**src/rtl/riscv_muldiv_unit.sv**
```systemverilog
// Iterative RV32M multiply/divide unit: shift-add multiplier, restoring divider, registered result.
// Define RISCV_MULDIV_FAST_MUL_EN to replace the iterative multiplier with a single-cycle one.
module riscv_muldiv_unit #(
  parameter int unsigned XLEN  = 32,
  parameter int unsigned CNT_W = 6
) (
  input  logic            clk,
  input  logic            reset,
  input  logic            start,
  input  logic [2:0]      funct3,
  input  logic [XLEN-1:0] SrcA,
  input  logic [XLEN-1:0] SrcB,
  input  logic            flush,
  output logic            busy,
  output logic            done,
  output logic [XLEN-1:0] result
);

  typedef enum logic [2:0] {StIdle, StMul, StDiv, StFix, StDone} state_e;

  localparam logic [XLEN-1:0] MinNeg = {1'b1, {(XLEN-1){1'b0}}};

  state_e              state_q, state_d;
  logic [CNT_W-1:0]    cnt_q;
  logic [2:0]          op_q;
  logic [XLEN-1:0]     m_q, rem_q, quo_q, result_q;
  logic [2*XLEN-1:0]   prod_q;
  logic                q_neg_q, r_neg_q;

  logic                accept, is_div, a_sgn, b_sgn, a_neg, b_neg;
  logic                div_zero, div_ovf, special, last;
  logic [XLEN-1:0]     a_mag, b_mag;
  logic [XLEN:0]       add_sum, rem_shift, rem_diff;
  logic [2*XLEN-1:0]   prod_step, prod_fix;
  logic [XLEN-1:0]     quo_fix, rem_fix, fix_res;

  assign accept   = start & ~flush & ((state_q == StIdle) | (state_q == StDone));
  assign is_div   = funct3[2];
  assign a_sgn    = (funct3 == 3'b001) | (funct3 == 3'b010) | (is_div & ~funct3[0]);
  assign b_sgn    = (funct3 == 3'b001) | (is_div & ~funct3[0]);
  assign a_neg    = a_sgn & SrcA[XLEN-1];
  assign b_neg    = b_sgn & SrcB[XLEN-1];
  assign a_mag    = a_neg ? -SrcA : SrcA;
  assign b_mag    = b_neg ? -SrcB : SrcB;
  assign div_zero = (SrcB == '0);
  assign div_ovf  = is_div & ~funct3[0] & (SrcA == MinNeg) & (SrcB == '1);
  assign special  = is_div & (div_zero | div_ovf);
  assign last     = (cnt_q == CNT_W'(XLEN - 1));

  // One multiplier bit per cycle: conditionally add, then shift the product right.
  assign add_sum   = {1'b0, prod_q[2*XLEN-1:XLEN]} + (prod_q[0] ? {1'b0, m_q} : '0);
  assign prod_step = {add_sum, prod_q[XLEN-1:1]};
  assign rem_shift = {rem_q, quo_q[XLEN-1]};
  assign rem_diff  = rem_shift - {1'b0, m_q};

  assign prod_fix = q_neg_q ? -prod_q : prod_q;
  assign quo_fix  = q_neg_q ? -quo_q : quo_q;
  assign rem_fix  = r_neg_q ? -rem_q : rem_q;

  always_comb begin
    fix_res = rem_fix;
    case (op_q)
      3'b000:                 fix_res = prod_fix[XLEN-1:0];
      3'b001, 3'b010, 3'b011: fix_res = prod_fix[2*XLEN-1:XLEN];
      3'b100, 3'b101:         fix_res = quo_fix;
      default:                fix_res = rem_fix;
    endcase
  end

  always_ff @(posedge clk) begin
    if (reset) state_q <= StIdle;
    else       state_q <= state_d;
  end

  always_comb begin
    state_d = state_q;
    case (state_q)
      StIdle, StDone: begin
        state_d = StIdle;
        if (accept) begin
          if (special)     state_d = StFix;
          else if (is_div) state_d = StDiv;
          else begin
`ifdef RISCV_MULDIV_FAST_MUL_EN
            state_d = StFix;
`else
            state_d = StMul;
`endif
          end
        end
      end
      StMul, StDiv: if (last) state_d = StFix;
      StFix:        state_d = StDone;
      default:      state_d = StIdle;
    endcase
    if (flush) state_d = StIdle;
  end

  always_comb begin
    busy   = (state_q != StIdle);
    done   = (state_q == StDone);
    result = result_q;
  end

  always_ff @(posedge clk) begin
    if (reset) begin
      cnt_q    <= '0;
      op_q     <= '0;
      m_q      <= '0;
      rem_q    <= '0;
      quo_q    <= '0;
      prod_q   <= '0;
      q_neg_q  <= 1'b0;
      r_neg_q  <= 1'b0;
      result_q <= '0;
    end else begin
      if (accept) begin
        op_q    <= funct3;
        cnt_q   <= '0;
        q_neg_q <= a_neg ^ b_neg;
        r_neg_q <= a_neg;
        rem_q   <= '0;
        if (is_div) begin
          m_q   <= b_mag;
          quo_q <= a_mag;
          // Overflow needs no override: |MinNeg| is MinNeg and both signs cancel.
          if (div_zero) begin
            quo_q   <= '1;
            rem_q   <= a_mag;
            q_neg_q <= 1'b0;
          end
        end else begin
          m_q <= a_mag;
`ifdef RISCV_MULDIV_FAST_MUL_EN
          prod_q <= {{XLEN{1'b0}}, a_mag} * {{XLEN{1'b0}}, b_mag};
`else
          prod_q <= {{XLEN{1'b0}}, b_mag};
`endif
        end
      end else if (state_q == StMul) begin
        prod_q <= prod_step;
        cnt_q  <= cnt_q + 1'b1;
      end else if (state_q == StDiv) begin
        if (!rem_diff[XLEN]) begin
          rem_q <= rem_diff[XLEN-1:0];
          quo_q <= {quo_q[XLEN-2:0], 1'b1};
        end else begin
          rem_q <= rem_shift[XLEN-1:0];
          quo_q <= {quo_q[XLEN-2:0], 1'b0};
        end
        cnt_q <= cnt_q + 1'b1;
      end
      if ((state_q == StFix) && !flush) result_q <= fix_res;
    end
  end

endmodule

```
**config.mk**
```make
export PLATFORM = ihp-sg13g2
export DESIGN_NAME = riscv_muldiv_unit
export DESIGN_NICKNAME = d
export VERILOG_FILES = /design/src/rtl/riscv_muldiv_unit.sv
export SDC_FILE = /design/constraint.sdc
export NUM_CORES = 1
export LEC_CHECK = 0
export BUFFER_PORTS_ARGS = -buffer_cell sg13g2_buf_2
export CAP_MARGIN = 0
export CORE_UTILIZATION = 52
export DETAILED_ROUTE_END_ITERATION = 10
export GPL_TIMING_DRIVEN = 0
export HOLD_SLACK_MARGIN = 0.05
export PLACE_DENSITY = 0.7
export SETUP_SLACK_MARGIN = 0.4
export SYNTH_ARGS = -nofsm -noshare
export SYNTH_HDL_FRONTEND = slang
export SYNTH_SLANG_ARGS = --single-unit
```
**constraint.sdc**
```tcl
create_clock -name clk -period 4.5 [get_ports clk]
set_input_delay 1.125 -clock clk [delete_from_list [all_inputs] [get_ports clk]]
set_output_delay 1.125 -clock clk [all_outputs]
set_load 0.05 [all_outputs]
```
Word-level counts from Yosys, hierarchy flattened
Cells that the tools add are included.
{"block": "word_totals", "reg_bits": 206, "latch_bits": 0, "mem_bits_rw": 0, "mem_bits_ro": 0, "inputBits": 71, "word_cells": 102, "mem_count": 0}
{"block": "classes", "n_addsub": 8, "n_mul": 0, "div_mod_pow": 0, "magnitude_cmp": 0, "eq_ne": 18, "shifts": 0, "mux": 32, "bitwise_logic": 16, "n_reduce_logical": 18}
{"cell": "32-bit 2-to-1 mux", "n": 17}
{"cell": "64-bit 2-to-1 mux", "n": 4}
{"cell": "32-bit negator", "n": 4}
{"cell": "32-bit case mux with 3 select lines", "n": 1}
{"cell": "32-bit equality test (second input constant)", "n": 2}
{"cell": "64-bit negator", "n": 1}
{"cell": "32-bit by 32-bit adder with 33-bit output", "n": 1}
{"cell": "33-bit by 32-bit subtractor with 33-bit output", "n": 1}
{"cell": "32-bit logical NOT", "n": 1}
{"cell": "3-bit by 2-bit equality test with 1-bit output (second input constant)", "n": 5}
{"cell": "6-bit 2-to-1 mux", "n": 2}
{"cell": "2-bit OR reduction", "n": 5}
{"cell": "3-bit by 1-bit equality test with 1-bit output (second input constant)", "n": 3}
{"cell": "3-bit equality test (second input constant)", "n": 3}
{"cell": "3-bit case mux with 3 select lines", "n": 1}
{"cell": "1-bit bitwise AND", "n": 8}
{"cell": "2-bit != test (second input constant)", "n": 4}
{"cell": "6-bit by 1-bit adder with 6-bit output (second input constant)", "n": 1}
{"cell": "6-bit by 5-bit equality test with 1-bit output (second input constant)", "n": 1}
{"cell": "3-bit logical NOT", "n": 2}
{"cell": "2-bit 2-to-1 mux", "n": 3}
{"cell": "2-bit nonzero test", "n": 3}
{"cell": "1-bit bitwise OR", "n": 5}
{"cell": "2-bit AND reduction", "n": 2}
{"cell": "9 further kinds", "n": 12}

Depth between registers and ports, before layout
Gate-level depths: netlist of run 1.
{"block": "logic_depth", "ltp_word": 9, "ltp_mapped": 19}

Least setup slack after synthesis of run 1
Ideal clock, no wire load.
{"block": "synth_path", "path_kind": "input to register", "startpoint": "input port SrcB[1]", "endpoint": "register rem_q[21]", "setup_time_ns": 0.134, "t_arrival_ns": 3.360, "path_slack_ns": 1.005, "cell_stages": 18, "path_cell_list": "buf_4 > nor4_2 > and4_1 > buf_2 > nand3b_1 > buf_4 > or4_1 > buf_4 > nor4_2 > nand4_1 > or3_1 > buf_4 > nor4_2 > and3_1 > buf_4 > a21oi_1 > nand2b_1 > nor4_2"}
{"block": "synth_between", "elab_chain_len": 4}
{"item": "start, declared", "line": "12", "rtl": "input logic [XLEN-1:0] SrcB,"}
{"item": "32-bit logical NOT", "line": "45", "rtl": "assign div_zero = (SrcB == '0);"}
{"item": "32-bit 2-to-1 mux", "line": "127", "rtl": "if (div_zero) begin"}
{"item": "32-bit 2-to-1 mux", "line": "123", "rtl": "if (is_div) begin"}
{"item": "32-bit 2-to-1 mux", "line": "117", "rtl": "if (accept) begin"}
{"item": "end signal, assigned", "line": "129", "rtl": "rem_q <= a_mag;"}
{"item": "end signal, assigned", "line": "145", "rtl": "rem_q <= rem_diff[XLEN-1:0];"}
{"item": "end signal, assigned", "line": "148", "rtl": "rem_q <= rem_shift[XLEN-1:0];"}
{"item": "end, declared", "line": "26", "rtl": "logic [XLEN-1:0] m_q, rem_q, quo_q, result_q;"}
No other way between the ends.
A chain may end at the register's enable or synchronous reset.

Final worst setup path of run 1
{"block": "layout_path", "startpoint": "input port SrcB[0]", "endpoint": "register rem_q[20]"}
Same word-level chain as after synthesis.

==> out/qor_table.md, run 1 <==
| Stage | Result | Reported |
|---|---|---|
| timing | Final hold slack | 311 ps |
| worst setup path | CP cell instances | buf_4, nor4_2, and4_1, buf_2, nand3b_1, buf_4, or4_1, buf_4, nor4_2, nand4_1, or3_1, buf_4, nor4_2, buf_8, and3_1, buf_4, buf_8, buf_1, nand2b_1, a221oi_1 |
| power and ir drop | Maximum ir drop on the vdd rail | 5.38 mV |
| floorplanning | Placeable core region | 65200 um2 |
| hold path | Worst Hold Depth | 2 |
| power and ir drop | Clk network pwr share | 0.292 |
| detailed routing | Routed wire length | 118000 um |
| detailed routing | Count of antenna-violating nets left after detailed routing | 0 |
| timing | Final worst setup slack | 635 ps |
| timing | Tightest Pin Transition | 698 ps |
| floorplanning | Die width | 293 um |
| placed design | Detailed Place HPWL | 99800 um |
| finish | Filler cell count | 3780 |
| power and ir drop | Switching power | 1470 uW |
| synthesis | Distinct cell type count of the synthesized netlist | 33 |
| hold path | Worst hold path type | reg2reg |
| timing | Portion of the clock cycle consumed by the worst path in the final layout | 0.859 |
| cts | Count of hold-fix buffers inserted at cts | 0 |
| detailed routing | First-pass DRT Iterations | 7 |
| outcome | Outcome | complete, no violations |
| floorplanning | Tap Count | 0 |
| finish | Final core utilization | 0.606 |
| timing | Relative slew margins | 0.722 |
| worst setup path | Critical path's largest stage delay | 240 ps |
| global routing | Total grt overflow | 0 |
| detailed routing | Routed wire per std cell | 35.5 um |
| synthesis | Synth Register Bits | 206 |
| timing | Slew Limit Fails | 0 |
| floorplanning | Die Footprint | 85800 um2 |
| floorplanning | Cell Rows | 67 |
| finish | Combined area of the multi-input logic cells | 20900 um2 |
| worst setup path | Maximum fanout encountered on the critical timing path | 8 |
| timing | Setup skew after layout | 9.20 ps |
| placed design | Placer congestion estimate | 0.678 |
| detailed routing | Via density per instance | 6.80 |
| synthesis | Cells after synthesis | 2814 |
| floorplanning | Ports | 105 |
| synthesis | Post-synthesis area per instance | 12.3 um2 |
| hold path | Min-delay src | quo_q[5] |
| cts | Buffer levels on the longest clock path | 3 |
| placed design | Quantity of I/O buffers inserted on ports | 80 |
| global routing | Total routing usage reported by global routing | 0.176 |
| floorplanning | Vert. Die Dim | 293 um |
| synthesis | Largest cells by area after synthesis | dfrbpq_1 29%, xnor2_1 9.4%, buf_1 7.2% |
| detailed routing | Detailed-route via count | 22500 |
| timing | Setup tns final | 0 ps |
| finish | Number of nets in the finished design | 3383 |
| worst setup path | Critical Path End Type | flip-flop |
| cts | Cell at the root of the clock tree | buf_8 |
| detailed routing | Number of remaining DRC errors | 0 |
| synthesis | Share of synthesized area occupied by flip-flops and latches | 0.292 |
| cts | Clk pin slew, worst setup/hold paths | 30 ps |
| global routing | First-pass GRT wire length | 166000 um |
| power and ir drop | Switching Share | 0.271 |
| finish | Storage cell area | 10100 um2 |
| global routing | Number of antenna violations at the first check in global routing | 1 |
| cts | Number of levels in the clock H-tree | 2 |
| global routing | Via count of the first global-routing pass | 20900 |
| timing | Timing-limited maximum frequency | 259 MHz |
| cts | Number of buffers created by CTS | 31 |
| timing | Crit path time final | 3860 ps |
| placed design | Dpl cells | 3278 |
| synthesis | Area share of the largest cell type after synthesis | 0.292 |
| worst setup path | Cell with the largest stage delay on the worst path | nand4_1 |
| floorplanning | Starting Density | 0.531 |
| finish | Area added between synthesis and finish | 14.3% |
| synthesis | Post-synth top area cell | dfrbpq_1 |
| detailed routing | DR iter-0 viols | 2746 |
| timing | Final setup violation count | 0 |
| placed design | Worst Setup Slack post-DPL | 177 ps |
| cts | Number of clock sinks seen by CTS | 206 |
| hold path | End of the worst hold path | quo_q[5] |
| run | Number of maximum-capacitance constraint violations | 0 |
| worst setup path | Slack of the worst reg-to-reg path | 640 ps |
| global routing | Pin count of the biggest net entering global routing | 9 |
| power and ir drop | Static Leakage | 1.74 uW |
| worst setup path | Data required time at the worst endpoint | 4670 ps |
| power and ir drop | Combinational Power Share | 0.235 |
| worst setup path | Kind of start point of the critical path | input port |
| timing | Max-fanout violation count | 0 |
| cts | Source-to-sink clock delay at the later pin of the worst-skew pair | 320 ps |
| finish | Count of placed standard cells in the final layout, fillers left out | 3313 |
| detailed routing | WL Metal2 | 47600 um |
| worst setup path | Most prevalent standard cell on the critical path | buf_4 |
| worst setup path | Number of cell instances on the worst register-to-register path | 19 |
| power and ir drop | Reg power frac | 0.473 |
| worst setup path | Worst Path Arrival | 4040 ps |
| detailed routing | Total length of routed Metal4 wires | 15400 um |
| finish | Share of cells above drive strength 1 | 0.0477 |
| timing | Endpoints failing hold | 0 |
| detailed routing | Sum of Metal3 wire segment lengths after detailed routing | 52400 um |
| worst setup path | R2R Path Start | prod_q[0] |
| cts | CTS tree | built |
| finish | Antenna Cells | 0 |
| worst setup path | Worst R2R End | prod_q[31] |
| power and ir drop | Power per cell area | 138 nW/um2 |
| timing | Unrepaired setup endpoints after global routing | no |
| power and ir drop | Internal power | 3960 uW |
| worst setup path | Critical Setup Path Class | in2reg |
| synthesis | Post-synthesis instance area | 34600 um2 |
| synthesis | YS warnings | 1 |
==> timing repair <==
item,in CTS,in global routing
setup endpoints to repair,0,6
gates resized for setup,0,1
setup buffers,0,1
==> per-layer routing <==
metal / global-route usage / part of all wire / vias to the layer above
Metal2: 0.386 / 0.40 / 10300
Metal5: 0.00866 / 0.020 / -
Metal4: 0.0372 / 0.13 / 142
Metal3: 0.285 / 0.45 / 1667
Metal1: - / - / 10400
==> power by group through the flow <==
stage          registers (uW)  clock network [uW]  logic (uW)
4_1_cts                  2570                1570        1230
5_1_grt                  2570                1640        1360
2_1_floorplan            2590                   0         806
3_5_place_dp             2590                   0        1220
3_3_place_gp             2590                   0        1150
6_report                 2570                1590        1280
==> sequential cells by signal, indices dropped and copies added (netlist names) <==
signal   count
cnt_q        6
op_q         3
state_q      3
m_q         32
r_neg_q      1
quo_q       32
q_neg_q      1
prod_q      64
rem_q       32
result      32
==> cells in the final DEF, fill, tap and decap left out, types with 98 or more instances in the layout <==
cell type / synthesis / final
buf_1: 345 / 523
nor2_1: 335 / 335
buf_2: 17 / 98
a21oi_1: 274 / 274
a221oi_1: 105 / 105
nand2_1: 273 / 273
o21ai_1: 264 / 264
tiehi: 1 / 206
inv_1: 135 / 135
dfrbpq_1: 206 / 206
xnor2_1: 224 / 224
==> worst max path at each step <==
stage | start | endpoint | slack, ps
3_5_place_dp | SrcB[0] | rem_q[20] | 180
3_3_place_gp | SrcB[0] | rem_q[21] | 320
2_1_floorplan | SrcB[1] | rem_q[21] | 1010
5_1_grt | prod_q[0] | prod_q[31] | 420
6_report | SrcB[0] | rem_q[20] | 640
4_1_cts | SrcB[0] | rem_q[20] | 510
==> cell usage after synthesis <==
master / number
nand4_1: 31
nand2b_1: 57
nor3_1: 75
and4_1: 5
a21o_1: 18
or3_1: 18
inv_1: 135
buf_1: 345
buf_2: 17
nor2b_1: 28
tiehi: 1
nor3_2: 2
mux2_1: 16
nor4_2: 10
nand3b_1: 10
nand2_1: 273
nor4_1: 31
buf_4: 11
nand3_1: 75
xnor2_1: 224
a221oi_1: 105
and3_1: 12
nor2_1: 335
or4_1: 18
nor2_2: 1
a22oi_1: 65
buf_8: 1
and2_1: 48
dfrbpq_1: 206
xor2_1: 61
or2_1: 42
o21ai_1: 264
a21oi_1: 274
==> cells by family (layout without fill, tap and decap cells) <==
family,Yosys count,count (layout),synth area share
XOR/XNOR,285,285,0.120
AO/OA/AOI/OAI,726,726,0.212
flip-flops,206,206,0.292
multiplexers,16,16,0.00840
buffers and inverters,509,803,0.103
AND/OR/NAND/NOR,1071,1071,0.264
other,1,206,0.000210
==> through the flow <==
step	area (um2)	power [uW]
2_1_floorplan	36100	3400
3_3_place_gp	36800	3740
3_5_place_dp	38100	3820
4_1_cts	39500	5370
5_1_grt	39500	5580
6_report	39500	5440
==> layout make-up <==
| class | instances | share of cell area |
|---|---|---|
| Clock buffer | 33 | 0.0351 |
| Tie cell | 206 | 0.0378 |
| Buffer | 374 | 0.0719 |
| Sequential cell | 206 | 0.255 |
| Clock inverter | 1 | 0.000184 |
| Timing Repair Buffer | 260 | 0.0519 |
| Multi-Input combinational cell | 2098 | 0.529 |
| Inverter | 135 | 0.0186 |
==> worst max-delay path: cells and delay by family <==
| kind | cells | cell delay, ps |
|---|---|---|
| simple gates | 10 | 1690 |
| buf+inv | 9 | 1050 |
| compound gates | 1 | 150 |
Power figures use the tool's default switching activity.
==> inputs of run 2 (changes only) <==
Settings changed: BUFFER_PORTS_ARGS -buffer_cell sg13g2_buf_2 to unset, DONT_BUFFER_PORTS set to 1, PLACE_DENSITY 0.7 to 0.68.
==> out/qor_table.md, run 2 (synthesis results as in run 1) <==
| Stage | Result | Reported | Delta |
|---|---|---|---|
| worst setup path | Data required time at the worst endpoint | 4680 ps | about the same |
| timing | Max-fanout violation count | 0 | unchanged |
| power and ir drop | Switching Share | 0.269 | -0.00175 |
| cts | Clk pin slew, worst setup/hold paths | 30 ps | about the same |
| worst setup path | Kind of start point of the critical path | flip-flop |  |
| placed design | Placer congestion estimate | 0.667 | -1.7% |
| outcome | Outcome | complete, no violations |  |
| timing | Crit path time final | 3880 ps | +13.7 ps |
| hold path | Min-delay src | quo_q[4] |  |
| timing | Portion of the clock cycle consumed by the worst path in the final layout | 0.862 | +0.00304 |
| timing | Setup tns final | 0 ps | unchanged |
| floorplanning | Placeable core region | 65200 um2 | unchanged |
| worst setup path | Worst Path Arrival | 4060 ps | +20 ps |
| finish | Most frequent cells in the layout | 524 x buf_1, 335 x nor2_1, 274 x a21oi_1, 273 x nand2_1, 264 x o21ai_1 |  |
| finish | Share of cells above drive strength 1 | 0.0241 | -0.0236 |
| worst setup path | R2R Path Start | prod_q[0] |  |
| timing | Timing-limited maximum frequency | 258 MHz | -0.35% |
| placed design | Detailed Place HPWL | 99600 um | -0.13% |
| detailed routing | DR iter-0 viols | 2508 | -8.7% |
| finish | Most common cell after layout, fill and taps aside | buf_1 |  |
| global routing | Total routing usage reported by global routing | 0.175 | -0.00113 |
| cts | Number of levels in the clock H-tree | 2 | unchanged |
| timing | Setup skew after layout | 15.9 ps | +6.66 ps |
| placed design | Dpl cells | 3198 | -2.4% |
| timing | Final setup violation count | 0 | unchanged |
| floorplanning | Die Footprint | 85800 um2 | unchanged |
| timing | Relative slew margins | 0.759 | +0.0375 |
| power and ir drop | Switching power | 1460 uW | -1.1% |
| timing | Endpoints failing hold | 0 | unchanged |
| detailed routing | First-pass DRT Iterations | 6 | -1 |
| detailed routing | Count of antenna-violating nets left after detailed routing | 0 | unchanged |
| placed design | Quantity of I/O buffers inserted on ports | 0 | -100% |
| cts | Source-to-sink clock delay at the later pin of the worst-skew pair | 320 ps | about the same |
| finish | Filler cell count | 3824 | +1.2% |
| cts | Number of buffers created by CTS | 31 | unchanged |
| cts | CTS tree | built |  |
| detailed routing | Routed wire per std cell | 36.4 um | +2.3% |
| detailed routing | Number of remaining DRC errors | 0 | unchanged |
| power and ir drop | Reg power frac | 0.475 | +0.002 |
| floorplanning | Vert. Die Dim | 293 um | unchanged |
| finish | Number of flip-flops in the largest register | 64 | unchanged |
| global routing | Via count of the first global-routing pass | 20500 | -1.7% |
| finish | Area added between synthesis and finish | 12.1% |  |
| detailed routing | Detailed-route via count | 22200 | -1.3% |
| power and ir drop | Internal power | 3950 uW | -0.25% |
| global routing | Total grt overflow | 0 | unchanged |
| worst setup path | Maximum fanout encountered on the critical timing path | 8 | unchanged |
| finish | Count of placed standard cells in the final layout, fillers left out | 3234 | -2.4% |
| run | Number of maximum-capacitance constraint violations | 0 | unchanged |
| timing | Unrepaired setup endpoints after global routing | no |  |
| cts | Number of clock sinks seen by CTS | 206 | unchanged |
| power and ir drop | Clk network pwr share | 0.292 | about the same |
| power and ir drop | Power per cell area | 140 nW/um2 | +1.4% |
| cts | Buffer levels on the longest clock path | 3 | unchanged |
| worst setup path | Critical Path End Type | flip-flop |  |
| power and ir drop | Maximum ir drop on the vdd rail | 3.51 mV | -35% |
| worst setup path | Slack of the worst reg-to-reg path | 620 ps | about the same |
| floorplanning | Tap Count | 0 | unchanged |
| floorplanning | Die width | 293 um | unchanged |
| timing | Slew Limit Fails | 0 | unchanged |
| power and ir drop | Combinational Power Share | 0.233 | -0.002 |
| timing | Tightest Pin Transition | 604 ps | -93.9 ps |
| cts | Cell at the root of the clock tree | buf_8 |  |
| detailed routing | Via density per instance | 6.87 | +1.1% |
| hold path | Worst hold path type | reg2reg |  |
| finish | Antenna Cells | 0 | unchanged |
| power and ir drop | Overall power after layout | 5410 uW | -0.49% |
| global routing | Number of antenna violations at the first check in global routing | 1 | unchanged |
| floorplanning | Cell Rows | 67 | unchanged |
| power and ir drop | Static Leakage | 1.77 uW | +1.8% |
| floorplanning | Starting Density | 0.531 | unchanged |
| global routing | Pin count of the biggest net entering global routing | 9 | unchanged |
| global routing | First-pass GRT wire length | 165000 um | -0.87% |
| worst setup path | CP Launch Point | prod_q[0] |  |
| finish | Register with the most flip-flops | prod_q |  |
| detailed routing | Routed wire length | 118000 um | -0.10% |
| floorplanning | Ports | 105 | unchanged |
| worst setup path | Critical Setup Path Class | reg2reg |  |
| finish | Number of nets in the finished design | 3304 | -2.3% |
run 2: changes by cell type in the layout (fill, tap and decap cells not counted), sizes merged:
cell  change
buf      -79
run 2: routing by layer:
| layer | track usage | vias up | wire length, um |
|---|---|---|---|
| Metal3 | 0.284 | 1636 | 52500 |
| Metal1 | - | 10300 | - |
| Metal2 | 0.381 | 10200 | 47000 |
| Metal5 | 0.00955 | - | 2500 |
| Metal4 | 0.0364 | 127 | 15600 |
run 2: stage by stage:
step,utilization,setup slack (ps),cell area [um2],hold WS (ps)
floorplan,-,1010,36100,285
global placement,0.554,355,36100,297
detailed placement,0.574,141,37400,297
CTS,0.595,474,38800,305
global route,0.595,446,38800,323
finish,0.595,622,38800,310
run 2: critical path, cell delays in order, from the launching register on:
cell and delay, ps:
dfrbpq_1 170, buf_2 160, buf_1 160, buf_1 220, buf_1 190, buf_1 250
buf_1 160, buf_1 220, buf_1 150, buf_1 240, buf_1 180, buf_1 260
buf_1 190, buf_1 250, buf_1 200, buf_2 220, nand2_1 100, xnor2_1 200
a21oi_1 110, a21oi_1 90
run 2: worst paths after layout:
check	endpoint	cells after the start
worst max-delay path	prod_q[31]	19
worst min-delay path	quo_q[4]	2
worst max register to register	prod_q[31]	19
worst min register to register	quo_q[4]	2
run 2: area by class of cell:
class                           count  area [um2]  area share
Inverter                          135         735      0.0189
Timing Repair Buffer              181        1320      0.0340
Clock inverter                      1        7.26    0.000187
Sequential cell                   206       10100       0.260
Clock buffer                       33        1390      0.0358
Buffer                            374        2840      0.0733
Multi-Input combinational cell   2098       20900       0.539
Tie cell                          206        1500      0.0385
run 2: power by group through the flow:
| stage | registers, uW | logic [uW] | clock network (uW) |
|---|---|---|---|
| floorplan | 2590 | 806 | 0 |
| global placement | 2590 | 1130 | 0 |
| detailed placement | 2590 | 1210 | 0 |
| CTS | 2570 | 1210 | 1570 |
| global route | 2570 | 1340 | 1640 |
| finish | 2570 | 1260 | 1580 |
run 2: timing repair:
item,4_1_cts,5_1_grt
gates resized for setup,0,1
setup buffers,0,2
setup endpoints to repair,0,16
hold buffers,0,0
==> inputs of run 3 (changes only) <==
Settings changed: ABC_AREA set to 1, RECOVER_POWER set to 25.
Clock period 4.5 ns to 4.8 ns, I/O delays scaled along.
==> out/qor_table.md, run 3 <==
| Stage | Result | Reported | Delta |
|---|---|---|---|
| worst setup path | Path length in cells of the critical path | 54 | +35 |
| synthesis | Post-synthesis instance area | 32100 um2 | -7.2% |
| synthesis | Cells after synthesis | 2728 | -3.1% |
| cts | Number of levels in the clock H-tree | 2 | unchanged |
| timing | Portion of the clock cycle consumed by the worst path in the final layout | 1.07 |  |
| timing | Tightest Pin Transition | 695 ps | +90.6 ps |
| timing | Endpoints failing hold | 0 | unchanged |
| synthesis | Post-synthesis area per instance | 11.8 um2 | -4.3% |
| run | Number of maximum-capacitance constraint violations | 0 | unchanged |
| worst setup path | Number of cell instances on the worst register-to-register path | 42 | +23 |
| power and ir drop | Static Leakage | 1.56 uW | -12% |
| timing | Final hold slack | 304 ps | -6.25 ps |
| detailed routing | Count of antenna-violating nets left after detailed routing | 0 | unchanged |
| placed design | Area of placed instances | 34500 um2 | -7.6% |
| cts | Source-to-sink clock delay at the later pin of the worst-skew pair | 310 ps | about the same |
| worst setup path | Kind of start point of the critical path | input port |  |
| global routing | Metal4 Use GR | 0.0282 | -0.00817 |
| worst setup path | Data required time at the worst endpoint | 4970 ps | +290 ps |
| placed design | Quantity of I/O buffers inserted on ports | 0 | unchanged |
| worst setup path | Cell class contributing the biggest share of worst-path delay | buffers and inverters |  |
| global routing | Total grt overflow | 0 | unchanged |
| timing | Max-fanout violation count | 0 | unchanged |
| hold path | Worst Hold Depth | 2 | unchanged |
| timing | Crit path time final | 5130 ps |  |
| floorplanning | Ports | 105 | unchanged |
| worst setup path | Most prevalent standard cell on the critical path | buf_1 |  |
| finish | Number of flip-flops in the largest register | 64 | unchanged |
| timing | Setup tns final | -1550 ps | -1550 ps |
| synthesis | Post-synth top area cell | dfrbpq_1 |  |
| synthesis | Synthesized-area fraction occupied by ao, oa, aoi and oai cells | 0.217 | +0.00433 |
| outcome | Outcome | finished, violations left |  |
| detailed routing | Number of remaining DRC errors | 0 | unchanged |
| detailed routing | Routed wire per std cell | 33.9 um | -6.7% |
| cts | Buffer levels on the longest clock path | 3 | unchanged |
| placed design | Detailed Place HPWL | 89000 um | -11% |
| cts | Number of clock sinks seen by CTS | 206 | unchanged |
| floorplanning | Starting Density | 0.527 | -0.00364 |
| detailed routing | Total length of routed Metal4 wires | 15500 um | -0.88% |
| synthesis | Distinct cell type count of the synthesized netlist | 33 | unchanged |
| finish | Most common cell after layout, fill and taps aside | buf_1 |  |
| power and ir drop | Maximum ir drop on the vdd rail | 7.82 mV | +120% |
| finish | Antenna Cells | 0 | unchanged |
| floorplanning | Placeable core region | 60900 um2 | -6.6% |
| worst setup path | Critical path's largest stage delay | 140 ps | -120 ps |
| global routing | Via count of the first global-routing pass | 19300 | -5.7% |
| timing | Timing-limited maximum frequency | 195 MHz |  |
| floorplanning | Die Footprint | 80300 um2 | -6.4% |
| worst setup path | Critical Path End Type | flip-flop |  |
| cts | CTS tree | built |  |
| finish | Share of cells above drive strength 1 | 0.105 | +0.0808 |
| synthesis | Multiplexer area fraction after synthesis | 0 | -0.00840 |
| detailed routing | Detailed-route via count | 21900 | -1.3% |
| timing | Setup skew after layout | 6.24 ps | -9.62 ps |
| cts | Count of hold-fix buffers inserted at cts | 0 | unchanged |
| floorplanning | Die width | 283 um | -3.3% |
| detailed routing | Sum of Metal3 wire segment lengths after detailed routing | 48800 um | -7.1% |
| outcome | Violations in the final reports | setup timing |  |
| worst setup path | Worst Path Arrival | 5300 ps | +1240 ps |
| timing | Unrepaired setup endpoints after global routing | yes |  |
| finish | Final core utilization | 0.643 | +0.0478 |
| hold path | Worst hold path type | reg2reg |  |
| timing | Relative slew margins | 0.723 | -0.0361 |
| synthesis | YS warnings | 1 | unchanged |
| synthesis | Dominant combinational cell family by area after synthesis | simple AND/OR/NAND/NOR gates |  |
| detailed routing | First-pass DRT Iterations | 5 | -1 |
| worst setup path | Maximum fanout encountered on the critical timing path | 3 | -5 |
| synthesis | Most used standard cell by instance count after synthesis | nand2_1 |  |
| cts | Clk pin slew, worst setup/hold paths | 30 ps | about the same |
| cts | Number of buffers created by CTS | 31 | unchanged |
| detailed routing | Routed wire length | 113000 um | -4.4% |
| synthesis | Ranking of synthesized cells by instance count | 414 x nand2_1, 413 x a21oi_1, 297 x inv_1, 266 x o21ai_1, 215 x nor2_1 |  |
| global routing | Number of antenna violations at the first check in global routing | 0 | -1 |
| global routing | GR Layer Usage Metal2 | 0.405 | +0.0237 |
| floorplanning | Tap Count | 0 | unchanged |
| detailed routing | DR iter-0 viols | 2377 | -5.2% |
| timing | Final worst setup slack | -330 ps | -952 ps |
| finish | Storage cell area | 10100 um2 | unchanged |
| global routing | Busiest metal layer after global routing | Metal2 |  |
| placed design | Placer congestion estimate | 0.566 | -15% |
| synthesis | Simple-gate portion of the synthesized area | 0.298 | +0.0339 |
| synthesis | Fraction of synthesized cell area in xor and xnor cells | 0.0407 | -0.0789 |
| floorplanning | Cell Rows | 65 | -3.0% |
| finish | Register with the most flip-flops | prod_q |  |
| worst setup path | Cell with the largest stage delay on the worst path | nand3_1 |  |
| worst setup path | Slack of the worst reg-to-reg path | 410 ps | -210 ps |
| finish | Combined area of the multi-input logic cells | 18400 um2 | -12% |
| finish | Summed area of non-filler cells in the final layout | 39100 um2 | +0.89% |
| detailed routing | Via density per instance | 6.61 | -3.8% |
| finish | Number of nets in the finished design | 3387 | +2.5% |
| timing | Final setup violation count | 6 | +6 |
| synthesis | Most common flop cell mapped by yosys | dfrbpq_1 |  |
| cts | Cell at the root of the clock tree | buf_8 |  |
| global routing | Total routing usage reported by global routing | 0.174 | -0.000917 |
| floorplanning | Vert. Die Dim | 283 um | -3.3% |
| global routing | Metal3 global-route usage | 0.277 | -0.00660 |
| finish | Area added between synthesis and finish | 22.0% |  |
| global routing | First-pass GRT wire length | 154000 um | -6.5% |
| worst setup path | Number of buffer and inverter instances along the worst setup path | 46 | +31 |
| worst setup path | Critical Setup Path Class | in2reg |  |
| synthesis | Share of synthesized area occupied by flip-flops and latches | 0.315 | +0.0228 |
| power and ir drop | Power per cell area | 133 nW/um2 | -4.6% |
| synthesis | Largest cells by area after synthesis | dfrbpq_1 31%, a21oi_1 12%, nand2_1 9.4% |  |
| synthesis | Synth Register Bits | 206 | unchanged |
| synthesis | Area share of the largest cell type after synthesis | 0.315 | +0.0228 |
| finish | Filler cell count | 3304 | -14% |
| detailed routing | WL Metal2 | 47600 um | +1.3% |
| timing | Slew Limit Fails | 0 | unchanged |
| power and ir drop | Overall power after layout | 5210 uW | -3.7% |
| global routing | Pin count of the biggest net entering global routing | 11 | +2 |
| finish | Most frequent cells in the layout | 472 x buf_1, 377 x nand2_1, 364 x a21oi_1, 276 x inv_1, 266 x o21ai_1 |  |
-- run 3: cell types whose count changed in the layout (fill, tap and decap cells not counted), sizes merged, moves of 101 or more --
cell	previous run	this run
inv	136	311
xnor2	224	61
nand2	273	425
a21oi	274	416
nand3	75	193
nor2	336	235
-- run 3: layer usage --
| layer | up-vias | part of all wire |
|---|---|---|
| Metal1 | 10200 | - |
| Metal2 | 9963 | 0.42 |
| Metal3 | 1729 | 0.43 |
| Metal4 | 73 | 0.14 |
| Metal5 | - | 0.0055 |
-- run 3: timing repair --
item / 4_1_cts / 5_1_grt
pin swaps: 12 / 115
setup buffers: 118 / 97
resized for setup: 33 / 242
cloned: 0 / 0
endpoints found under the setup margin: 73 / 100
-- run 3: report_power, final --
part           internal (uW)  total (uW)  switching (uW)
Clock                    920        1480             559
Sequential              2410        2450            34.1
Combinational            439        1280             842
-- run 3: worst reg2reg max path: cells and delay by family, from the launching register on --
| family | cells | stage delay, ps |
|---|---|---|
| AO/OA/AOI/OAI | 1 | 80 |
| flip-flops | 1 | 170 |
| AND/OR/NAND/NOR | 36 | 3660 |
| buffers and inverters | 5 | 390 |
-- run 3: final timing paths --
kind	from	to
setup / recovery	SrcB[2]	prod_q[8]
hold / removal	cnt_q[5]	cnt_q[5]
setup reg to reg	prod_q[1]	result[31]
hold reg to reg	cnt_q[5]	cnt_q[5]
-- run 3: through the flow --
stage,instances,setup slack [ps]
after floorplan,2933,419
after detailed placement,3065,-888
after CTS,3217,371
after global placement,2933,-286
final,3317,-330
after global routing,3317,-417
-- run 3: cell type report --
type,count,share of cell area
buffer,239,0.0684
clock buffer,33,0.0355
clock inverter,1,0.000185
inverter,310,0.0459
multi-input combinational,1972,0.471
sequential,206,0.258
tie,206,0.0382
timing repair buffer,350,0.0834
-- run 3: kinds of logic (layout without fill, tap and decap cells) --
| kind of cell | after synthesis | after routing |
|---|---|---|
| AOI/OAI and AO/OA | 743 | 743 |
| xor gates and xnor gates | 90 | 90 |
| buffers and inverters | 549 | 933 |
| DFF | 206 | 206 |
| other | 1 | 206 |
| and+or+nand+nor | 1139 | 1139 |
